This design was run with modified .lib files in place of the original ASAP7 PDK's. Gate delays, capacitances and power were changed (see the excerpt below), so these are not the results of the original ASAP7. The PDK's .lef, .gds and wire RC files are unchanged.

File: src/rtl/id_ex_pipeline_reg_if.sv
// ============================================================================
// Module      : id_ex_pipeline_reg_if
// Description : ID->EX pipeline register bundle (ID-side inputs, EX-side
//               outputs, hold/flush/stall control).
// Revision    : 1.0 - initial release
// ============================================================================
`default_nettype none

interface id_ex_pipeline_reg_if;
  logic        HOLD;
  logic        FLUSH;

  logic        OP1SEL_IN;
  logic        OP2SEL_IN;
  logic        REG_WRITE_EN_IN;
  logic [1:0]  WB_SEL_IN;
  logic [4:0]  ALUOP_IN;
  logic [2:0]  BRANCH_JUMP_IN;
  logic [3:0]  READ_WRITE_IN;
  logic [31:0] PC_IN;
  logic [31:0] DATA1_IN;
  logic [31:0] DATA2_IN;
  logic [31:0] IMM_IN;
  logic [4:0]  RD_IN;
  logic [4:0]  RS1_IN;
  logic [4:0]  RS2_IN;

  logic        OP1SEL_OUT;
  logic        OP2SEL_OUT;
  logic        REG_WRITE_EN_OUT;
  logic [1:0]  WB_SEL_OUT;
  logic [4:0]  ALUOP_OUT;
  logic [2:0]  BRANCH_JUMP_OUT;
  logic [3:0]  READ_WRITE_OUT;
  logic [31:0] PC_OUT;
  logic [31:0] DATA1_OUT;
  logic [31:0] DATA2_OUT;
  logic [31:0] IMM_OUT;
  logic [4:0]  RD_OUT;
  logic [4:0]  RS1_OUT;
  logic [4:0]  RS2_OUT;
  logic        VALID_OUT;
  logic        STALL_OUT;

  modport master (
    output HOLD, FLUSH,
    output OP1SEL_IN, OP2SEL_IN, REG_WRITE_EN_IN, WB_SEL_IN, ALUOP_IN,
    output BRANCH_JUMP_IN, READ_WRITE_IN, PC_IN, DATA1_IN, DATA2_IN, IMM_IN,
    output RD_IN, RS1_IN, RS2_IN,
    input  OP1SEL_OUT, OP2SEL_OUT, REG_WRITE_EN_OUT, WB_SEL_OUT, ALUOP_OUT,
    input  BRANCH_JUMP_OUT, READ_WRITE_OUT, PC_OUT, DATA1_OUT, DATA2_OUT,
    input  IMM_OUT, RD_OUT, RS1_OUT, RS2_OUT, VALID_OUT, STALL_OUT
  );

  modport slave (
    input  HOLD, FLUSH,
    input  OP1SEL_IN, OP2SEL_IN, REG_WRITE_EN_IN, WB_SEL_IN, ALUOP_IN,
    input  BRANCH_JUMP_IN, READ_WRITE_IN, PC_IN, DATA1_IN, DATA2_IN, IMM_IN,
    input  RD_IN, RS1_IN, RS2_IN,
    output OP1SEL_OUT, OP2SEL_OUT, REG_WRITE_EN_OUT, WB_SEL_OUT, ALUOP_OUT,
    output BRANCH_JUMP_OUT, READ_WRITE_OUT, PC_OUT, DATA1_OUT, DATA2_OUT,
    output IMM_OUT, RD_OUT, RS1_OUT, RS2_OUT, VALID_OUT, STALL_OUT
  );
endinterface

`default_nettype wire

File: src/rtl/id_ex_pipeline_reg.sv
// ============================================================================
// Module      : id_ex_pipeline_reg
// Description : RV32IM ID->EX pipeline register with load-use bubble
//               insertion, branch flush and global hold.
//               Optional macro LOAD_USE_DETECT_EN enables hazard detection.
// Revision    : 1.0 - initial release
// ============================================================================
`default_nettype none

module id_ex_pipeline_reg (
  input  logic                 CLK,
  input  logic                 RESET,
  id_ex_pipeline_reg_if.slave  bus
);

  typedef struct packed {
    logic        valid;
    logic        op1sel;
    logic        op2sel;
    logic        reg_write_en;
    logic [1:0]  wb_sel;
    logic [4:0]  aluop;
    logic [2:0]  branch_jump;
    logic [3:0]  read_write;
    logic [31:0] pc;
    logic [31:0] data1;
    logic [31:0] data2;
    logic [31:0] imm;
    logic [4:0]  rd;
    logic [4:0]  rs1;
    logic [4:0]  rs2;
  } ex_entry_t;

  // Bubble is a NOP: no writeback, no memory access, no-branch code 3'b010.
  localparam ex_entry_t c_BUBBLE = '{
    valid: 1'b0, op1sel: 1'b0, op2sel: 1'b0, reg_write_en: 1'b0,
    wb_sel: 2'b00, aluop: 5'd0, branch_jump: 3'b010, read_write: 4'b0000,
    pc: 32'd0, data1: 32'd0, data2: 32'd0, imm: 32'd0,
    rd: 5'd0, rs1: 5'd0, rs2: 5'd0
  };

  ex_entry_t entry_q;
  ex_entry_t entry_d;
  ex_entry_t w_id_entry;
  logic      w_load_use;

  assign w_id_entry = '{
    valid: 1'b1, op1sel: bus.OP1SEL_IN, op2sel: bus.OP2SEL_IN,
    reg_write_en: bus.REG_WRITE_EN_IN, wb_sel: bus.WB_SEL_IN,
    aluop: bus.ALUOP_IN, branch_jump: bus.BRANCH_JUMP_IN,
    read_write: bus.READ_WRITE_IN, pc: bus.PC_IN, data1: bus.DATA1_IN,
    data2: bus.DATA2_IN, imm: bus.IMM_IN, rd: bus.RD_IN,
    rs1: bus.RS1_IN, rs2: bus.RS2_IN
  };

`ifdef LOAD_USE_DETECT_EN
  // Source match is format-agnostic; a false hit only costs one bubble.
  assign w_load_use = entry_q.valid
                   && (entry_q.wb_sel == 2'b01)
                   && entry_q.reg_write_en
                   && (entry_q.rd != 5'd0)
                   && ((entry_q.rd == bus.RS1_IN) || (entry_q.rd == bus.RS2_IN));
`else
  assign w_load_use = 1'b0;
`endif

  assign bus.STALL_OUT = w_load_use & ~bus.FLUSH & ~bus.HOLD;

  always_comb begin
    entry_d = entry_q;
    if (bus.HOLD) begin
      entry_d = entry_q;
    end else if (bus.FLUSH) begin
      entry_d = c_BUBBLE;
    end else if (w_load_use) begin
      entry_d = c_BUBBLE;
    end else begin
      entry_d = w_id_entry;
    end
  end

  always_ff @(posedge CLK) begin
    if (!RESET) begin
      entry_q <= c_BUBBLE;
    end else begin
      entry_q <= entry_d;
    end
  end

  assign bus.VALID_OUT        = entry_q.valid;
  assign bus.OP1SEL_OUT       = entry_q.op1sel;
  assign bus.OP2SEL_OUT       = entry_q.op2sel;
  assign bus.REG_WRITE_EN_OUT = entry_q.reg_write_en;
  assign bus.WB_SEL_OUT       = entry_q.wb_sel;
  assign bus.ALUOP_OUT        = entry_q.aluop;
  assign bus.BRANCH_JUMP_OUT  = entry_q.branch_jump;
  assign bus.READ_WRITE_OUT   = entry_q.read_write;
  assign bus.PC_OUT           = entry_q.pc;
  assign bus.DATA1_OUT        = entry_q.data1;
  assign bus.DATA2_OUT        = entry_q.data2;
  assign bus.IMM_OUT          = entry_q.imm;
  assign bus.RD_OUT           = entry_q.rd;
  assign bus.RS1_OUT          = entry_q.rs1;
  assign bus.RS2_OUT          = entry_q.rs2;

endmodule

`default_nettype wire

File: src/flat_wrapper.sv
// flat-port wrapper written by rule: the top's interface ports become plain ports
module id_ex_pipeline_reg_flat 
  (CLK, RESET, bus_HOLD, bus_FLUSH, bus_OP1SEL_IN, bus_OP2SEL_IN, bus_REG_WRITE_EN_IN, bus_WB_SEL_IN, bus_ALUOP_IN, bus_BRANCH_JUMP_IN, bus_READ_WRITE_IN, bus_PC_IN, bus_DATA1_IN, bus_DATA2_IN, bus_IMM_IN, bus_RD_IN, bus_RS1_IN, bus_RS2_IN, bus_OP1SEL_OUT, bus_OP2SEL_OUT, bus_REG_WRITE_EN_OUT, bus_WB_SEL_OUT, bus_ALUOP_OUT, bus_BRANCH_JUMP_OUT, bus_READ_WRITE_OUT, bus_PC_OUT, bus_DATA1_OUT, bus_DATA2_OUT, bus_IMM_OUT, bus_RD_OUT, bus_RS1_OUT, bus_RS2_OUT, bus_VALID_OUT, bus_STALL_OUT);
  id_ex_pipeline_reg_if bus_i ();
  input  logic CLK;
  input  logic RESET;
  input wire logic [$bits(bus_i.HOLD)-1:0] bus_HOLD;
  input wire logic [$bits(bus_i.FLUSH)-1:0] bus_FLUSH;
  input wire logic [$bits(bus_i.OP1SEL_IN)-1:0] bus_OP1SEL_IN;
  input wire logic [$bits(bus_i.OP2SEL_IN)-1:0] bus_OP2SEL_IN;
  input wire logic [$bits(bus_i.REG_WRITE_EN_IN)-1:0] bus_REG_WRITE_EN_IN;
  input wire logic [$bits(bus_i.WB_SEL_IN)-1:0] bus_WB_SEL_IN;
  input wire logic [$bits(bus_i.ALUOP_IN)-1:0] bus_ALUOP_IN;
  input wire logic [$bits(bus_i.BRANCH_JUMP_IN)-1:0] bus_BRANCH_JUMP_IN;
  input wire logic [$bits(bus_i.READ_WRITE_IN)-1:0] bus_READ_WRITE_IN;
  input wire logic [$bits(bus_i.PC_IN)-1:0] bus_PC_IN;
  input wire logic [$bits(bus_i.DATA1_IN)-1:0] bus_DATA1_IN;
  input wire logic [$bits(bus_i.DATA2_IN)-1:0] bus_DATA2_IN;
  input wire logic [$bits(bus_i.IMM_IN)-1:0] bus_IMM_IN;
  input wire logic [$bits(bus_i.RD_IN)-1:0] bus_RD_IN;
  input wire logic [$bits(bus_i.RS1_IN)-1:0] bus_RS1_IN;
  input wire logic [$bits(bus_i.RS2_IN)-1:0] bus_RS2_IN;
  output wire logic [$bits(bus_i.OP1SEL_OUT)-1:0] bus_OP1SEL_OUT;
  output wire logic [$bits(bus_i.OP2SEL_OUT)-1:0] bus_OP2SEL_OUT;
  output wire logic [$bits(bus_i.REG_WRITE_EN_OUT)-1:0] bus_REG_WRITE_EN_OUT;
  output wire logic [$bits(bus_i.WB_SEL_OUT)-1:0] bus_WB_SEL_OUT;
  output wire logic [$bits(bus_i.ALUOP_OUT)-1:0] bus_ALUOP_OUT;
  output wire logic [$bits(bus_i.BRANCH_JUMP_OUT)-1:0] bus_BRANCH_JUMP_OUT;
  output wire logic [$bits(bus_i.READ_WRITE_OUT)-1:0] bus_READ_WRITE_OUT;
  output wire logic [$bits(bus_i.PC_OUT)-1:0] bus_PC_OUT;
  output wire logic [$bits(bus_i.DATA1_OUT)-1:0] bus_DATA1_OUT;
  output wire logic [$bits(bus_i.DATA2_OUT)-1:0] bus_DATA2_OUT;
  output wire logic [$bits(bus_i.IMM_OUT)-1:0] bus_IMM_OUT;
  output wire logic [$bits(bus_i.RD_OUT)-1:0] bus_RD_OUT;
  output wire logic [$bits(bus_i.RS1_OUT)-1:0] bus_RS1_OUT;
  output wire logic [$bits(bus_i.RS2_OUT)-1:0] bus_RS2_OUT;
  output wire logic [$bits(bus_i.VALID_OUT)-1:0] bus_VALID_OUT;
  output wire logic [$bits(bus_i.STALL_OUT)-1:0] bus_STALL_OUT;
  assign bus_i.HOLD = bus_HOLD;
  assign bus_i.FLUSH = bus_FLUSH;
  assign bus_i.OP1SEL_IN = bus_OP1SEL_IN;
  assign bus_i.OP2SEL_IN = bus_OP2SEL_IN;
  assign bus_i.REG_WRITE_EN_IN = bus_REG_WRITE_EN_IN;
  assign bus_i.WB_SEL_IN = bus_WB_SEL_IN;
  assign bus_i.ALUOP_IN = bus_ALUOP_IN;
  assign bus_i.BRANCH_JUMP_IN = bus_BRANCH_JUMP_IN;
  assign bus_i.READ_WRITE_IN = bus_READ_WRITE_IN;
  assign bus_i.PC_IN = bus_PC_IN;
  assign bus_i.DATA1_IN = bus_DATA1_IN;
  assign bus_i.DATA2_IN = bus_DATA2_IN;
  assign bus_i.IMM_IN = bus_IMM_IN;
  assign bus_i.RD_IN = bus_RD_IN;
  assign bus_i.RS1_IN = bus_RS1_IN;
  assign bus_i.RS2_IN = bus_RS2_IN;
  assign bus_OP1SEL_OUT = bus_i.OP1SEL_OUT;
  assign bus_OP2SEL_OUT = bus_i.OP2SEL_OUT;
  assign bus_REG_WRITE_EN_OUT = bus_i.REG_WRITE_EN_OUT;
  assign bus_WB_SEL_OUT = bus_i.WB_SEL_OUT;
  assign bus_ALUOP_OUT = bus_i.ALUOP_OUT;
  assign bus_BRANCH_JUMP_OUT = bus_i.BRANCH_JUMP_OUT;
  assign bus_READ_WRITE_OUT = bus_i.READ_WRITE_OUT;
  assign bus_PC_OUT = bus_i.PC_OUT;
  assign bus_DATA1_OUT = bus_i.DATA1_OUT;
  assign bus_DATA2_OUT = bus_i.DATA2_OUT;
  assign bus_IMM_OUT = bus_i.IMM_OUT;
  assign bus_RD_OUT = bus_i.RD_OUT;
  assign bus_RS1_OUT = bus_i.RS1_OUT;
  assign bus_RS2_OUT = bus_i.RS2_OUT;
  assign bus_VALID_OUT = bus_i.VALID_OUT;
  assign bus_STALL_OUT = bus_i.STALL_OUT;
  id_ex_pipeline_reg u_core (.CLK(CLK), .RESET(RESET), .bus(bus_i));
endmodule
File: config.mk
export PLATFORM = asap7
export DESIGN_NAME = id_ex_pipeline_reg_flat
export DESIGN_NICKNAME = d
export VERILOG_FILES = /design/src/rtl/id_ex_pipeline_reg_if.sv /design/src/rtl/id_ex_pipeline_reg.sv /design/src/flat_wrapper.sv
export SDC_FILE = /design/constraint.sdc
export NUM_CORES = 1
export LEC_CHECK = 0
export ABC_AREA = 1
export BUFFER_PORTS_ARGS = -buffer_cell BUFx2_ASAP7_75t_R
export CAP_MARGIN = 20
export CORE_UTILIZATION = 50
export CORNER = WC
export DETAILED_ROUTE_END_ITERATION = 16
export GPL_TIMING_DRIVEN = 0
export HOLD_SLACK_MARGIN = 3.0
export PLACE_DENSITY = 0.8
export SYNTH_ARGS = -nofsm -noshare
export SYNTH_HDL_FRONTEND = slang
export SYNTH_SLANG_ARGS = --single-unit
export TNS_END_PERCENT = 10
export WC_NLDM_LIB_FILES = /design/modified/asap7sc7p5t_AO_RVT_SS_nldm_211120.lib /design/modified/asap7sc7p5t_INVBUF_RVT_SS_nldm_220122.lib /design/modified/asap7sc7p5t_OA_RVT_SS_nldm_211120.lib /design/modified/asap7sc7p5t_SIMPLE_RVT_SS_nldm_211120.lib /design/modified/asap7sc7p5t_SEQ_RVT_SS_nldm_220123.lib
File: constraint.sdc
# times in ps, capacitances in fF
create_clock -name CLK -period 380 [get_ports CLK]
set_input_delay 19 -clock CLK [delete_from_list [all_inputs] [get_ports CLK]]
set_output_delay 19 -clock CLK [all_outputs]
set_load 0.5 [all_outputs]
File: asap7_excerpts/config.mk
# From asap7/config.mk (excerpt)
# The design's config.mk overrides what is set with ?=.
export DONT_USE_CELLS          = *x1p*_ASAP7* *xp*_ASAP7*
export DONT_USE_CELLS          += SDF* ICG*
export MIN_ROUTING_LAYER       ?= M2
export MIN_CLK_ROUTING_LAYER   ?= M4
export MAX_ROUTING_LAYER       ?= M7
File: asap7_excerpts/tech.lef
# From asap7/lef/asap7_tech_1x_201209.lef (excerpt)
LAYER M2
  TYPE ROUTING ;
  DIRECTION HORIZONTAL ;
  WIDTH 0.018 ;
  PITCH 0.045 0.036 ;
END M2
LAYER M3
  TYPE ROUTING ;
  DIRECTION VERTICAL ;
  PITCH 0.036 ;
  WIDTH 0.018 ;
END M3
LAYER M4
  TYPE ROUTING ;
  DIRECTION HORIZONTAL ;
  PITCH 0.048 ;
  WIDTH 0.024 ;
END M4
LAYER M5
  TYPE ROUTING ;
  DIRECTION VERTICAL ;
  PITCH 0.048 ;
  WIDTH 0.024 ;
END M5
LAYER M6
  TYPE ROUTING ;
  DIRECTION HORIZONTAL ;
  PITCH 0.064 ;
  WIDTH 0.032 ;
END M6
LAYER M7
  TYPE ROUTING ;
  DIRECTION VERTICAL ;
  PITCH 0.064 ;
  WIDTH 0.032 ;
  TYPE ROUTING ;
  DIRECTION VERTICAL ;
END M7
# From asap7/lef/asap7sc7p5t_28_R_1x_220121a.lef (excerpt)
SITE asap7sc7p5t
  CLASS CORE ;
  SIZE 0.054 BY 0.270 ;
END asap7sc7p5t
File: asap7_excerpts/setRC.tcl
# From asap7/setRC.tcl (excerpt)
# kohm/um and fF/um, for estimates until the routed wires are extracted.
set_layer_rc -layer M2 -resistance 4.62311E-02 -capacitance 1.84542E-01
set_layer_rc -layer M3 -resistance 3.63251E-02 -capacitance 1.53955E-01
set_layer_rc -layer M4 -resistance 2.03083E-02 -capacitance 1.89434E-01
set_layer_rc -layer M5 -resistance 1.93005E-02 -capacitance 1.71593E-01
set_layer_rc -layer M6 -resistance 1.18619E-02 -capacitance 1.76146E-01
set_layer_rc -layer M7 -resistance 1.25311E-02 -capacitance 1.47030E-01
set_wire_rc -signal -resistance 3.23151E-02 -capacitance 1.73323E-01
set_wire_rc -clock -resistance 5.13971E-02 -capacitance 1.44549E-01
File: asap7_excerpts/modified/cells.lib
/* Modified .lib (not the original ASAP7 values) */
/* Excerpt of the modified library that the flow read. Cells: for some kinds of gate, the type with
   the most instances after synthesis of run 1. Some cells of the worst setup path after synthesis
   of run 1 are included. Some of that path's arcs have their delay table, with only the index
   points near the path's slews and loads. The other tables are samples, cut to their first index
   points. Units and nominal conditions, the same in each file, are given once. Everything else is
   left out. */
/* /design/modified/asap7sc7p5t_AO_RVT_SS_nldm_211120.lib (modified) */
library (asap7sc7p5t_AO_RVT_SS_nldm_211120) {
  delay_model : table_lookup;
  capacitive_load_unit (1,ff);
  leakage_power_unit : "1pW";
  time_unit : "1ps";
  voltage_unit : "1V";
  nom_voltage : 0.63;
  lu_table_template (delay_template_7x7_x1) {
    variable_1 : input_net_transition;
    variable_2 : total_output_net_capacitance;
  }
  power_lut_template (power_template_7x7_x1) {
    variable_1 : input_transition_time;
    variable_2 : total_output_net_capacitance;
  }
  cell (AOI21x1_ASAP7_75t_R) {
    area : 0.11664;
    leakage_power () {
      value : 2116.26;
    }
    pin (Y) {
      direction : output;
      function : "(!A1 * !B) + (!A2 * !B)";
      timing () {
        related_pin : "A2";
        timing_sense : negative_unate;
        timing_type : combinational;
        cell_rise (delay_template_7x7_x1) {
          index_1 ("10, 20, 40");
          index_2 ("0.36, 0.72");
          values ( \
            "19.6096, 22.9184", \
            "23.1578, 26.5392", \
            "28.1454, 32.2074" \
          );
        }
      }
      internal_power () {
        related_pin : "B";
        when : "(!A1 * !A2)";
        rise_power (power_template_7x7_x1) {
          index_1 ("5, 10, 20");
          index_2 ("0.36, 0.72, 1.44");
          values ( \
            "0.186606, 0.188891, 0.191114", \
            "0.18339, 0.184602, 0.187747", \
            "0.179679, 0.180872, 0.182261" \
          );
        }
      }
    }
    pin (A1) {
      direction : input;
      capacitance : 0.9368;
    }
    pin (A2) {
      direction : input;
      capacitance : 0.80567;
    }
    pin (B) {
      direction : input;
      capacitance : 0.970378;
    }
  }
}
/* /design/modified/asap7sc7p5t_INVBUF_RVT_SS_nldm_220122.lib (modified) */
library (asap7sc7p5t_INVBUF_RVT_SS_nldm_211120) {
  lu_table_template (delay_template_7x7_x1) {
    variable_1 : input_net_transition;
    variable_2 : total_output_net_capacitance;
  }
  cell (BUFx2_ASAP7_75t_R) {
    area : 0.0729;
    leakage_power () {
      value : 4658.17;
    }
    pin (Y) {
      direction : output;
      function : "A";
    }
    pin (A) {
      direction : input;
      capacitance : 0.4052;
    }
  }
  cell (BUFx3_ASAP7_75t_R) {
    area : 0.08748;
    pin (Y) {
      direction : output;
      function : "A";
      timing () {
        related_pin : "A";
        timing_sense : positive_unate;
        timing_type : combinational;
        cell_fall (delay_template_7x7_x1) {
          index_1 ("5, 10");
          index_2 ("2.88, 5.76");
          values ( \
            "35.517, 42.653", \
            "37.5713, 44.6781" \
          );
        }
      }
    }
    pin (A) {
      direction : input;
      capacitance : 0.470166;
    }
  }
  cell (INVx1_ASAP7_75t_R) {
    area : 0.04374;
    leakage_power () {
      value : 1216.31;
    }
    pin (Y) {
      direction : output;
      function : "!A";
      timing () {
        related_pin : "A";
        timing_sense : negative_unate;
        timing_type : combinational;
        cell_rise (delay_template_7x7_x1) {
          index_1 ("5, 10");
          index_2 ("0.72, 1.44");
          values ( \
            "13.4136, 19.7415", \
            "15.8024, 22.1739" \
          );
        }
      }
    }
    pin (A) {
      direction : input;
      capacitance : 0.572978;
    }
  }
}
/* /design/modified/asap7sc7p5t_OA_RVT_SS_nldm_211120.lib (modified) */
library (asap7sc7p5t_OA_RVT_SS_nldm_211120) {
  lu_table_template (delay_template_7x7_x1) {
    variable_1 : input_net_transition;
    variable_2 : total_output_net_capacitance;
  }
  cell (OAI21x1_ASAP7_75t_R) {
    area : 0.11664;
    leakage_power () {
      value : 2233.78;
    }
    pin (Y) {
      direction : output;
      function : "(!A1 * !A2) + (!B)";
      timing () {
        related_pin : "A1";
        timing_sense : negative_unate;
        timing_type : combinational;
        cell_rise (delay_template_7x7_x1) {
          index_1 ("5, 10");
          index_2 ("0.72, 1.44, 2.88");
          values ( \
            "21.9125, 28.693, 42.0458", \
            "23.9582, 30.7065, 44.1553" \
          );
        }
      }
    }
    pin (A1) {
      direction : input;
      capacitance : 0.966546;
    }
    pin (A2) {
      direction : input;
      capacitance : 0.821905;
    }
    pin (B) {
      direction : input;
      capacitance : 1.09751;
    }
  }
}
/* /design/modified/asap7sc7p5t_SIMPLE_RVT_SS_nldm_211120.lib (modified) */
library (asap7sc7p5t_SIMPLE_RVT_SS_nldm_211120) {
  lu_table_template (delay_template_7x7_x1) {
    variable_1 : input_net_transition;
    variable_2 : total_output_net_capacitance;
  }
  power_lut_template (power_template_7x7_x1) {
    variable_1 : input_transition_time;
    variable_2 : total_output_net_capacitance;
  }
  cell (NAND2x1_ASAP7_75t_R) {
    area : 0.08748;
    leakage_power () {
      value : 1142.29;
    }
    pin (Y) {
      direction : output;
      function : "(!A) + (!B)";
      timing () {
        related_pin : "B";
        timing_sense : negative_unate;
        timing_type : combinational;
        cell_fall (delay_template_7x7_x1) {
          index_1 ("40, 80");
          index_2 ("0.72, 1.44");
          values ( \
            "19.7369, 25.3796", \
            "25.2646, 33.0052" \
          );
        }
      }
      internal_power () {
        related_pin : "B";
        rise_power (power_template_7x7_x1) {
          index_1 ("5, 10");
          index_2 ("0.72, 1.44");
          values ( \
            "0.120771, 0.124548", \
            "0.11581, 0.12054" \
          );
        }
      }
    }
    pin (A) {
      direction : input;
      capacitance : 0.961895;
    }
    pin (B) {
      direction : input;
      capacitance : 0.961422;
    }
  }
  cell (NOR2x2_ASAP7_75t_R) {
    area : 0.1458;
    pin (Y) {
      direction : output;
      function : "(!A * !B)";
      timing () {
        related_pin : "A";
        timing_sense : negative_unate;
        timing_type : combinational;
        cell_rise (delay_template_7x7_x1) {
          index_1 ("20, 40");
          index_2 ("2.88, 5.76, 11.52");
          values ( \
            "24.0737, 33.8345, 53.1485", \
            "28.9005, 39.2709, 58.5672" \
          );
        }
      }
    }
    pin (A) {
      direction : input;
      capacitance : 1.70152;
    }
    pin (B) {
      direction : input;
      capacitance : 1.81159;
    }
  }
  cell (NOR3x1_ASAP7_75t_R) {
    area : 0.16038;
    leakage_power () {
      value : 2753.78;
    }
    pin (Y) {
      direction : output;
      function : "(!A * !B * !C)";
    }
    pin (A) {
      direction : input;
      capacitance : 1.16245;
    }
    pin (B) {
      direction : input;
      capacitance : 1.12682;
    }
    pin (C) {
      direction : input;
      capacitance : 1.08441;
    }
  }
  cell (TIELOx1_ASAP7_75t_R) {
    area : 0.04374;
    leakage_power () {
      value : 2.69923;
    }
    pin (L) {
      direction : output;
      function : "0";
    }
  }
}
/* /design/modified/asap7sc7p5t_SEQ_RVT_SS_nldm_220123.lib (modified) */
library (asap7sc7p5t_SEQ_RVT_SS_nldm_220123) {
  lu_table_template (delay_template_7x7) {
    variable_1 : input_net_transition;
    variable_2 : total_output_net_capacitance;
  }
  power_lut_template (passive_power_template_7x1) {
    variable_1 : input_transition_time;
  }
  cell (DFFHQNx1_ASAP7_75t_R) {
    area : 0.2916;
    leakage_power () {
      value : 7020.58;
    }
    pin (QN) {
      direction : output;
      function : "IQN";
      timing () {
        related_pin : "CLK";
        timing_sense : non_unate;
        timing_type : rising_edge;
        cell_rise (delay_template_7x7) {
          index_1 ("5, 10, 20");
          index_2 ("0.72, 1.44, 2.88");
          values ( \
            "130.209, 144.651, 168.298", \
            "133.624, 148.056, 171.715", \
            "140.58, 155.002, 178.652" \
          );
        }
      }
    }
    pin (CLK) {
      direction : input;
      capacitance : 0.486835;
      internal_power () {
        when : "(!D * !QN)";
        fall_power (passive_power_template_7x1) {
          index_1 ("5, 10");
          values ( \
            "0.34299, 0.341391" \
          );
        }
      }
    }
    pin (D) {
      direction : input;
      capacitance : 0.571951;
    }
    ff (IQN,IQNN) {
      clocked_on : "CLK";
      next_state : "!D";
    }
  }
}
# results with the modified .lib
# Yosys cells after proc, flatten, opt, wreduce, memory -nomap -nowiden
# Cells that the tools add are included.
# W data, S select, Z words.
op_classes:
  n_reduce_logical: 0
  n_div: 0
  mul: 0
  n_lt_le_gt_ge: 0
  addsub: 0
  n_shift: 0
  eq_ne: 0
  n_mux: 1
  bitwise_logic: 0
op_table:
  columns: ["op", "n"]
  rows:
  - ["$mux W161", 1]
totals:
  romBits: 0
  regBits: 161
  n_memories: 0
  ram_bits: 0
  wordCells: 16
  latch_bits: 0

# Logic depth before layout (Yosys ltp)
# Gate-level depths: netlist of run 1.
depth:
  ltp_word: 1
  depth_mapped: 6
  depth_no_buf: 3

# Worst setup path after synthesis of run 1
# No wires, ideal clock.
synth_path:
  path_type: "input port to flip-flop"
  start: "input port bus_HOLD"
  end: "register u_core.entry_q (netlist bit u_core.bus.DATA1_OUT[20])"
  t_arrival_ps: 256.0
  required_time_ps: 321.7
  path_buffers: 3
  setup_time_ps: 58.3
  cell_stages: 6
  setup_slack_ps: 65.8
  cell_sequence: "BUFx3 -> NOR2x2 -> BUFx3 -> BUFx4 -> NAND2x1 -> AOI21x1"
synth_rtl:
  columns: ["element", "line", "rtl"]
  rows:
  - ["start: declaration", "flat_wrapper.sv:7", "input wire logic [$bits(bus_i.HOLD)-1:0] bus_HOLD;"]
  - ["end signal: assignment", "id_ex_pipeline_reg.sv:84", "entry_q <= c_BUBBLE;"]
  - ["end signal: assignment", "id_ex_pipeline_reg.sv:86", "entry_q <= entry_d;"]
  - ["end: declaration", "id_ex_pipeline_reg.sv:42", "ex_entry_t entry_q;"]

# Worst setup path after layout of run 1
layout_path:
  start: "register u_core.entry_q (netlist bit u_core.bus.DATA1_OUT[23])"
  end: "output port bus_DATA1_OUT[23]"
layout_rtl:
  columns: ["element", "line", "rtl"]
  rows:
  - ["end: declaration", "flat_wrapper.sv:31", "output wire logic [$bits(bus_i.DATA1_OUT)-1:0] bus_DATA1_OUT;"]
# No word-level cell between the ends.

# Cells and area after synthesis of run 1, for the excerpt's cell types
synth_cell_usage:
  columns: ["cell", "n", "total_area_um2"]
  rows:
  - ["NAND2x1", 319, 27.906]
  - ["INVx1", 164, 7.173]
  - ["DFFHQNx1", 161, 46.948]
  - ["AOI21x1", 160, 18.662]
  - ["BUFx2", 41, 2.989]
  - ["BUFx3", 9, 0.787]
  - ["NOR3x1", 1, 0.160]
  - ["NOR2x2", 1, 0.146]
  - ["OAI21x1", 1, 0.117]
  - ["TIELOx1", 1, 0.044]
  - ["other types (2)", 4, 0.394]
  - ["all cells", 862, 105.326]

# Cell delays on the worst setup path before layout of run 1
# No wires, ideal clock.
synth_launch:
  path_type: "input port to flip-flop"
  port_arrival_ps: 19.0
synth_path_arcs:
  columns: ["cell", "pins", "edge_in_out", "input_transition_ps", "output_load_fF", "cell_delay_ps"]
  rows:
  - ["BUFx3", "A to Y", "fall to fall", 0.0, 5.35, 39.6]
  - ["NOR2x2", "A to Y", "fall to rise", 31.7, 2.90, 27.0]
  - ["BUFx3", "A to Y", "rise to rise", 31.6, 4.52, 48.6]
  - ["BUFx4", "A to Y", "rise to rise", 35.3, 9.61, 72.5]
  - ["NAND2x1", "B to Y", "rise to fall", 55.5, 0.80, 22.6]
  - ["AOI21x1", "A2 to Y", "fall to rise", 25.4, 0.57, 26.6]
synth_path_end:
  t_arrival_ps: 255.9
  required_time_ps: 321.7
  setup_slack_ps: 65.8

# results with the modified .lib
==> results of run 1 <==
==> layer usage <==
metal	GRT usage [%]	vias to the layer above
M7	0	-
M5	4.832	0
M1	-	4452
M3	25.76	1025
M4	7.914	213
M6	0	0
M2	24.79	6065
==> cell families after synthesis <==
logic type,count (synthesis),share of synthesized area [%]
AND/OR/NAND/NOR,322,26.87
buffers and inverters,217,10.69
AO/OA/AOI/OAI,161,17.83
flip-flops,161,44.57
other,1,0.04153
==> Yosys cell counts <==
| cell type | instances |
|---|---|
| TIELOx1 | 1 |
| AOI21x1 | 160 |
| NAND2x1 | 319 |
| BUFx4 | 3 |
| BUFx3 | 9 |
| BUFx2 | 41 |
| INVx1 | 164 |
| NOR3x1 | 1 |
| DFFHQNx1 | 161 |
| NOR2x1 | 1 |
| OAI21x1 | 1 |
| NOR2x2 | 1 |
==> worst reg2reg max path: stages, from the launching register on <==
cell      delay (ps)
DFFHQNx1         165
INVx1             51
BUFx3             47
BUFx3             31
NAND2x1           16
AOI21x1           26
BUFx3             47
==> sequential cells by signal (all words and copies together), names as in the netlist <==
signal and count:
u_core.bus.ALUOP_OUT 5, u_core.bus.IMM_OUT 32, u_core.bus.RD_OUT 5, u_core.bus.DATA1_OUT 32, u_core.bus.DATA2_OUT 32, u_core.bus.OP1SEL_OUT 1, u_core.bus.REG_WRITE_EN_OUT 1, u_core.bus.READ_WRITE_OUT 4
u_core.bus.VALID_OUT 1, u_core.bus.OP2SEL_OUT 1, u_core.bus.RS2_OUT 5, u_core.bus.WB_SEL_OUT 2, u_core.bus.PC_OUT 32, u_core.bus.BRANCH_JUMP_OUT 3, u_core.bus.RS1_OUT 5
==> what timing repair did <==
item                                   4_1_cts  5_1_grt
setup buffers                                8       15
hold buffers                               267      324
resized for setup                          161        2
setup endpoints to repair                  161      161
endpoints found under the hold margin      161       94
==> worst max-delay path by stage <==
stage / end
detailed placement: u_core.bus.IMM_OUT[28]
global route: bus_IMM_OUT[6]
floorplan: u_core.bus.DATA1_OUT[20]
finish: bus_DATA1_OUT[23]
CTS: bus_PC_OUT[9]
global placement: u_core.bus.RD_OUT[2]
==> stage by stage <==
step | setup TNS [ps] | area, sq um
2_1_floorplan | 0 | 105.3
3_3_place_gp | -771.3 | 132.0
3_5_place_dp | -868.1 | 132.0
4_1_cts | -4515 | 160.9
5_1_grt | -8697 | 185.9
6_report | -5872 | 185.9
==> power by group <==
part / switching, W / internal [W]
combinational: 0.0000946 / 0.0000829
sequential: 0.00000504 / 0.000313
clock: 0.000179 / 0.000142
==> layout make-up <==
cell class / instances / area [sq um]
Sequential cell: 161 / 46.95
Fill cell: 620 / 21.24
Multi-Input combinational cell: 483 / 47.08
Timing Repair Buffer: 937 / 71.02
Buffer: 53 / 4.082
Clock inverter: 12 / 2.318
Inverter: 164 / 7.173
Tie cell: 1 / 0.04374
Tap cell: 106 / 3.091
Clock buffer: 20 / 4.097
==> metrics.md, run 1 <==
| Metric | Value |
|---|---|
| Outcome | finished with violations |
| Violated checks | negative hold slack, negative setup slack |
| Row cnt | between 50 and 60 |
| Chip width | between 15 and 20 microns |
| Worst-skew pair later-pin latency | 153 ps |
| Slowest cell on the critical path | DFFHQNx1 |
| Final hold slack | -100.4 ps |
| Yosys top cell area share | between 40% and 50% |
| Final HPWL DP | between 1500 and 2000 microns |
| Cell variety after synth | 12 |
| Setup CP Type | register to output pin |
| Critical path cell sequence | INVx1, BUFx3 |
| Crit. End Element | output pin |
| Fin cells | about 1900 |
| Max incr delay on CP | 166 ps |
| CTS Buf Count | 17 |
| Synthesized flop and latch total | 161 |
| Final wirelength | 4158 microns |
| Worst setup margin | -58.48 ps |
| Residual DRC | 0 |
| M3 WL | roughly 2200 microns |
| M2 WL | between 1000 and 1500 microns |
| Most frequent cells in the layout | BUFx2 (792), NAND2x1 (319), BUFx3 (196), INVx1 (164), DFFHQNx1 (161) |
| Layout Area Growth over Synthesis | 76.45% |
| Number of max-cap violations | 0 |
| Final Util | 89.74% |
| Worst Path Arrival | 419 ps |
| Worst EP required | between 300 and 400 ps |
| Mapped Area | ~110 sq um |
| Tmin final | 438.5 ps |
| LEAKAGE | around 5700 nW |
| Final Slew Violations | 0 |
| Endpoint, Worst Hold | u_core.bus.IMM_OUT[12] |
| Avg Vias per Cell | approximately 6 |
| Dominant cell type by area after synthesis | DFFHQNx1 |
| Clk sinks | around 160 |
| Avg Inst Size Synth | around 0.12 sq um |
| Reg-to-Reg Start | u_core.bus.PC_OUT[5] |
| Syn Nets | 1026 |
| R2R depth | 6 |
| Most common cell after layout, fill and taps aside | BUFx2 |
| Stages on worst setup path | 2 |
| Worst setup path startpoint | u_core.bus.DATA1_OUT[23] |
| Die Height | 16.51 microns |
| Largest net degree at the start of global routing | 17 |
| Period utilization | 115.4% |
| CP bufs+invs | 2 |
| Maximum VDD drop | 0.002712 V |
| Initial detailed-routing violation count | about 120 |
| Worst reg-to-reg setup slack | -32 ps |
| Total grt overflow | 0 |
| Setup Viol. Count Final | about 170 |
| Initial Utilization | between 50% and 60% |
| Antenna-violating nets left | 0 |
| Share of layout cells above drive strength 1 | around 56% |
| Main area contributors after synthesis | DFFHQNx1 (45%), NAND2x1 (26%), AOI21x1 (18%), INVx1 (6.8%), BUFx2 (2.8%) |
| Startpoint types | register |
| First-pass DRT Iterations | 4 |
| Cell Pwr Density | approximately 4400 nW/um^2 |
| Final GP Congestion | approximately 0.58 |
| Global-route wire length before repair | roughly 4400 microns |
| Clock Path Buffers | 2 |
| Clock transition at the registers of the reported paths | between 30 and 40 ps |
| Pwr Total | around 0.00082 W |
| Fin. Hold Viols | 13 |
| Worst Tran Pin Value | around 130 ps |
| # diodes | 0 |
| Drt wl/cell | roughly 2.1 microns |
| Final layout net count | 1982 |
| Root buf cell | BUFx4 |
| Hold Crit Depth | 3 |
| Max layer used | M5 |
| Core box area | around 210 sq um |
| Hold Path Class | primary input to register |
| H-tree depth | 4 |
| Die Footprint | 272.7 sq um |
| Vias in the first global route | just over 9000 |
| Placed Instances | 1291 |
| Wire length on M4 | roughly 600 microns |
| Relative slew slack | 59.21% |
| IO buf count | 323 |
| GRT Resource Usage Total | around 13% |
| CTS tree | built |
| Crit Path Max Fanout | 2 |
| FF-to-FF End | u_core.bus.PC_OUT[5] |
| Synth warnings | 1 |
| Seq/Total Area, Yosys | 44.57% |
| Top Ports | 326 |
| Peak Freq | about 2300 MHz |
| Clock Skews | 0 ps |
| Unrepaired setup endpoints after global routing | true |
| Startpoint of the worst hold path | bus_IMM_IN[12] |
| Pre-CTS setup slack | -13.56 ps |
| Cell count after synthesis | 862 |
| CP top delay family | flip-flops |
| Vias post-DR | ~12000 |
Note: power is estimated with default switching activity, not from simulation.
==> run 2: changes to the inputs <==
Settings changed: CAP_MARGIN 20 to 0, PLACE_DENSITY 0.8 to 0.89.
# results with the modified .lib
==> run 2 against run 1 <==
Net effect:
- worst setup slack got worse by 6.6 ps
- largest cell class unchanged
- sequential share of layout area fell by 0.14 points
- the run still ends with negative hold slack, negative setup slack unresolved
- cell count rose by 0.36%
- core utilization rose by 0.49 points
- routed wire length rose by 11%
- clock-buffer cell count rose by 2
==> metrics.md, run 2 (synthesis results as in run 1) <==
| Metric | Value |
|---|---|
| Outcome | finished with violations |
| Violated checks | negative hold slack, negative setup slack |
| Reg power frac | 37.5% (-1.3 points) |
| Crit. End Element | output pin |
| Maximum VDD drop | 0.002859 V (+5.4%) |
| Period utilization | 117.1% (+1.7 points) |
| Tmin final | 445.1 ps (+6.573 ps) |
| Vias post-DR | 12340 (+5.0%) |
| Startpoint types | register |
| Final HPWL DP | 1954 microns (+3.6%) |
| Drt wl/cell | 2.378 microns (+11%) |
| Clk sinks | 161 (unchanged) |
| Logic pwr share | 21.9% (-0.2 points) |
| Placed Instances | 1291 (unchanged) |
| Endpoint, Worst Hold | u_core.bus.RS1_OUT[2] |
| Clock Skews | 0 ps (unchanged) |
| Chip width | 16.51 microns (unchanged) |
| Worst EP required | 361 ps (about the same) |
| Row cnt | 53 (unchanged) |
| Fill cells | 558 (-10%) |
| H-tree depth | 4 (unchanged) |
| Residual DRC | 0 (unchanged) |
| Final layout net count | 1989 (+0.35%) |
| Worst Tran Pin Value | 125.6 ps (-4.955 ps) |
| Peak Freq | 2247 MHz (-1.5%) |
| Cell-internal power | 0.0005590 W (+3.9%) |
| Final Util | 90.24% (+0.49 points) |
| Vias in the first global route | 9716 (+4.7%) |
| Die Footprint | 272.7 sq um (unchanged) |
| Final instance area | 186.9 sq um (+0.55%) |
| Layout Area Growth over Synthesis | 77.42% |
| NetSw | 0.0002866 W (+2.7%) |
| Crit Path Max Fanout | 2 (unchanged) |
| Clock Path Buffers | 2 (unchanged) |
| FF-to-FF End | u_core.bus.PC_OUT[0] |
| Most common cell after layout, fill and taps aside | BUFx2 |
| Cell Pwr Density | 4556 nW/um^2 (+2.9%) |
| First-pass DRT Iterations | 4 (unchanged) |
| Relative slew slack | 60.76% (+1.5 points) |
| Total grt overflow | 0 (unchanged) |
| Hold Crit Depth | 3 (unchanged) |
| CTS Buf Count | 17 (unchanged) |
| Worst setup margin | -65.05 ps (-6.573 ps) |
| CTS tree | built |
| Share of layout cells above drive strength 1 | 56.04% (+0.17 points) |
| LEAKAGE | 5723 nW (+1.0%) |
| Fin cells | 1944 (+0.36%) |
| Setup Viol. Count Final | 167 (+1.2%) |
| Pre-CTS setup slack | -10.95 ps (+2.609 ps) |
| Global-route wire length before repair | 4758 microns (+7.5%) |
| Final hold slack | -96.37 ps (+4.061 ps) |
| Top Ports | 326 (unchanged) |
| R2R depth | 6 (unchanged) |
| Worst-skew pair later-pin latency | 151 ps (-2 ps) |
| Final wirelength | 4622 microns (+11%) |
| Worst reg-to-reg setup slack | -45 ps (-13 ps) |
| # diodes | 0 (unchanged) |
| Initial detailed-routing violation count | 155 (+34%) |
| IO buf count | 323 (unchanged) |
| Die Height | 16.51 microns (unchanged) |
| Number of max-cap violations | 0 (unchanged) |
| Initial Utilization | 50.86% (unchanged) |
| Root buf cell | BUFx4 |
| Avg Vias per Cell | 6.347 (+4.6%) |
| GRT Resource Usage Total | 13.96% (+1.1 points) |
| Largest net degree at the start of global routing | 17 (unchanged) |
| Worst Path Arrival | 426 ps (+7 ps) |
| DP Area | 132.0 sq um (unchanged) |
| Antenna-violating nets left | 0 (unchanged) |
| Unrepaired setup endpoints after global routing | true |
| Clock transition at the registers of the reported paths | 35 ps (about the same) |
| Final Slew Violations | 0 (unchanged) |
| Final GP Congestion | 0.5883 (+2.2%) |
| Most frequent cells in the layout | BUFx2 (796), NAND2x1 (319), BUFx3 (199), INVx1 (164), DFFHQNx1 (161) |
| Reg-to-Reg Start | u_core.bus.PC_OUT[0] |
| Hold Path Class | primary input to register |
| Clk pwr share | 40.6% (+1.5 points) |
| Core box area | 207.1 sq um (unchanged) |
| Startpoint of the worst hold path | bus_RS1_IN[2] |
| Fin. Hold Viols | 13 (unchanged) |
| Setup CP Type | register to output pin |
| Sw Ratio | 33.66% (-0.25 points) |
## run 2: layout make-up
| type | count | area, sq um | area share, % |
|---|---|---|---|
| sequential | 161 | 46.95 | 25.12 |
| timing repair buffer | 944 | 71.57 | 38.30 |
| buffer | 53 | 4.082 | 2.185 |
| inverter | 164 | 7.173 | 3.839 |
| tie | 1 | 0.04374 | 0.02341 |
| clock buffer | 22 | 4.739 | 2.536 |
| tap | 106 | 3.091 | 1.654 |
| clock inverter | 10 | 2.143 | 1.147 |
| multi-input combinational | 483 | 47.08 | 25.19 |
## run 2: power groups by stage
stage | Sequential [W] | Combinational [W] | Clock (W)
2_1_floorplan | 0.000329 | 0.0000654 | 0
3_3_place_gp | 0.000329 | 0.000109 | 0
3_5_place_dp | 0.000329 | 0.000111 | 0
4_1_cts | 0.000318 | 0.000141 | 0.000338
5_1_grt | 0.000319 | 0.000192 | 0.000353
6_report | 0.000319 | 0.000186 | 0.000346
## run 2: routing by layer
metal	global-route usage, %	vias to the layer above	share of wire [%]	wire length [microns]
M7	0	-	0	0
M5	4.543	4	5.0	233
M2	25.16	6305	26	1224
M1	-	4466	-	-
M4	9.043	238	17	786
M3	29.44	1325	51	2377
M6	0	0	0	0
## run 2: worst max-delay path by stage
stage               depth (start not counted)                         start  slack, ps                  endpoint
floorplan                                   6                      bus_HOLD         66  u_core.bus.DATA1_OUT[20]
global placement                            5                         RESET        -13      u_core.bus.RD_OUT[3]
detailed placement                          5                         RESET        -11   u_core.bus.DATA2_OUT[0]
CTS                                         2       u_core.bus.ALUOP_OUT[3]        -43          bus_ALUOP_OUT[3]
global route                                2  u_core.bus.READ_WRITE_OUT[2]        -83     bus_READ_WRITE_OUT[2]
finish                                      2         u_core.bus.IMM_OUT[7]        -65            bus_IMM_OUT[7]
## run 2: repair_timing
item                       in CTS  in global routing
resized for setup             161                  2
hold endpoints to repair      160                 94
hold buffers                  270                325
setup buffers                  14                 12
setup endpoints to repair     161                163
## run 2: stage by stage
stage | total power [W] | hold slack, ps | TNS, ps
2_1_floorplan | 0.0003943 | 0.9483 | 0
3_3_place_gp | 0.0004386 | 39.90 | -700.1
3_5_place_dp | 0.0004400 | 40.36 | -578.5
4_1_cts | 0.0007974 | -104.5 | -4605
5_1_grt | 0.0008645 | -104.0 | -8887
6_report | 0.0008513 | -96.37 | -6352
## run 2: worst max-delay path: stages (launching register included)
cell,delay [ps]
DFFHQNx1,162
INVx1,60
BUFx3,52
==> run 3: changes to the inputs <==
--- a/constraint.sdc
+++ b/constraint.sdc
@@ -4,2 +4,2 @@
 set_output_delay 19 -clock CLK [all_outputs]
-set_load 0.5 [all_outputs]
+set_load 2 [all_outputs]
# results with the modified .lib
==> run 3 against run 2 <==
Net effect:
- the run still ends with negative hold slack, negative setup slack unresolved
- sequential power about the same
- worst hold slack got worse by 1.8 ps
- sequential share of layout area decreased by 0.086 points
- routed wire length decreased by 1.3%
- critical endpoint is now bus_PC_OUT[6]
==> metrics.md, run 3 (synthesis results as in run 1) <==
| Metric | Value |
|---|---|
| Outcome | finished with violations |
| Violated checks | negative hold slack, negative setup slack |
| Clock transition at the registers of the reported paths | 35 ps (about the same) |
| Period utilization | 119.7% (+2.5 points) |
| Chip width | 16.51 microns (unchanged) |
| Critical path cell sequence | INVx1, BUFx3 |
| Final GP Congestion | 0.5883 (unchanged) |
| FF-to-FF End | u_core.bus.PC_OUT[0] |
| LEAKAGE | 5769 nW (+0.80%) |
| Startpoint of the worst hold path | bus_RS1_IN[2] |
| CTS Buf Count | 17 (unchanged) |
| Cell Pwr Density | 4580 nW/um^2 (+0.53%) |
| Most frequent cells in the layout | BUFx2 (798), NAND2x1 (318), BUFx3 (199), INVx1 (164), DFFHQNx1 (161) |
| Largest net degree at the start of global routing | 17 (unchanged) |
| Initial Utilization | 50.86% (unchanged) |
| Most common cell after layout, fill and taps aside | BUFx2 |
| Fin. Hold Viols | 11 (-2) |
| Final Util | 90.54% (+0.31 points) |
| Crit. End Element | output pin |
| Setup Viol. Count Final | 165 (-1.2%) |
| IO buf count | 323 (unchanged) |
| Final hold slack | -98.19 ps (-1.824 ps) |
| Core box area | 207.1 sq um (unchanged) |
| Post-route setup TNS | -7232 ps (-880.4 ps) |
| # diodes | 0 (unchanged) |
| Reg-to-Reg Start | u_core.bus.PC_OUT[0] |
| Antenna-violating nets left | 0 (unchanged) |
| Maximum VDD drop | 0.002407 V (-16%) |
| Worst setup margin | -74.73 ps (-9.680 ps) |
| Avg Vias per Cell | 6.307 (-0.62%) |
| Final HPWL DP | 1954 microns (unchanged) |
| Fill cells | 521 (-6.6%) |
| Unrepaired setup endpoints after global routing | true |
| R2R depth | 7 (+1) |
| First-pass DRT Iterations | 4 (unchanged) |
| Worst EP required | 361 ps (about the same) |
| Relative slew slack | 59.63% (-1.1 points) |
| Worst-skew pair later-pin latency | 151 ps (about the same) |
| Top Ports | 326 (unchanged) |
| Final layout net count | 1994 (+0.25%) |
| Hold Crit Depth | 3 (unchanged) |
| CP bufs+invs | 2 (unchanged) |
| Total grt overflow | 0 (unchanged) |
| Slowest cell on the critical path | DFFHQNx1 |
| Final wirelength | 4563 microns (-1.3%) |
| Vias post-DR | 12290 (-0.36%) |
| Peak Freq | 2199 MHz (-2.1%) |
| Startpoint types | register |
| Layout Area Growth over Synthesis | 78.03% |
| Placed Instances | 1291 (unchanged) |
| Max incr delay on CP | 165 ps (+3 ps) |
| Root buf cell | BUFx4 |
| Clock Skews | 0 ps (unchanged) |
| Row cnt | 53 (unchanged) |
| Tmin final | 454.7 ps (+9.680 ps) |
| Setup CP Type | register to output pin |
| Worst Tran Pin Value | 129.2 ps (+3.611 ps) |
| DP Area | 132.0 sq um (unchanged) |
| Die Footprint | 272.7 sq um (unchanged) |
| Vias in the first global route | 9652 (-0.66%) |
| Number of max-cap violations | 0 (unchanged) |
| Worst Path Arrival | 436 ps (+10 ps) |
| Die Height | 16.51 microns (unchanged) |
| Endpoint, Worst Hold | u_core.bus.RS1_OUT[2] |
| Hold Path Class | primary input to register |
| CTS tree | built |
| Worst reg-to-reg setup slack | -38 ps (+7 ps) |
| Clk sinks | 161 (unchanged) |
| Fin cells | 1949 (+0.26%) |
| Final Slew Violations | 0 (unchanged) |
| Global-route wire length before repair | 4768 microns (+0.21%) |
| GRT Resource Usage Total | 14.01% (+0.051 points) |
| Residual DRC | 0 (unchanged) |
| Crit Path Max Fanout | 2 (unchanged) |
| CP top delay family | flip-flops |
| Clock Path Buffers | 2 (unchanged) |
| Final instance area | 187.5 sq um (+0.34%) |
| H-tree depth | 4 (unchanged) |
| Share of layout cells above drive strength 1 | 56.21% (+0.17 points) |
| Initial detailed-routing violation count | 165 (+6.5%) |
| Drt wl/cell | 2.341 microns (-1.5%) |
run 3: routing by layer:
metal	part of all wire [%]	track usage [%]	wire length, microns
M3	51	29.96	2330
M5	4.8	3.920	221
M7	0	0	0
M2	28	25.71	1268
M4	16	8.662	743
M6	0	0	0
run 3: final cells by class:
class	instances	area (sq um)	area share, %
buffer	53	4.082	2.177
clock buffer	22	4.739	2.527
clock inverter	10	2.143	1.143
inverter	164	7.173	3.826
multi-input combinational	483	47.14	25.14
sequential	161	46.95	25.04
tap	106	3.091	1.648
tie	1	0.04374	0.02333
timing repair buffer	949	72.16	38.48
run 3: power by group:
part | leakage [nW] | internal [W] | switching, W
logic | 4540 | 0.0000842 | 0.000107
registers | 947 | 0.000313 | 0.00000555
clock network | 281 | 0.000163 | 0.000180
run 3: stage by stage:
stage / worst slack, ps / power (W) / hold WS (ps)
global route: -79.18 / 0.0008745 / -105.2
floorplan: 65.60 / 0.0004034 / 0.9483
finish: -74.73 / 0.0008587 / -98.19
CTS: -47.88 / 0.0008067 / -104.5
global placement: -12.74 / 0.0004478 / 39.90
detailed placement: -10.95 / 0.0004492 / 40.36
run 3: worst max path at each step:
stage / from / to / slack, ps / cells past startpoint
after global routing: u_core.bus.PC_OUT[11] / bus_PC_OUT[11] / -79 / 2
final: u_core.bus.PC_OUT[6] / bus_PC_OUT[6] / -75 / 2
after floorplan: bus_HOLD / u_core.bus.DATA1_OUT[12] / 66 / 5
after CTS: u_core.bus.ALUOP_OUT[3] / bus_ALUOP_OUT[3] / -48 / 2
after global placement: RESET / u_core.bus.RD_OUT[3] / -13 / 5
after detailed placement: RESET / u_core.bus.DATA2_OUT[0] / -11 / 5
run 3: worst min-delay path, delay by kind of cell:
kind | cells | cell delay (ps)
compound gates | 1 | 21
buf+inv | 1 | 31
simple gates | 1 | 22
run 3: what timing repair did:
action / CTS / global route
endpoints found under the hold margin: 160 / 94
hold buffers: 270 / 328
pin swaps: 0 / 1
resized for setup: 161 / 7
setup buffers: 15 / 13
cloned: 0 / 0
setup endpoints to repair: 161 / 163
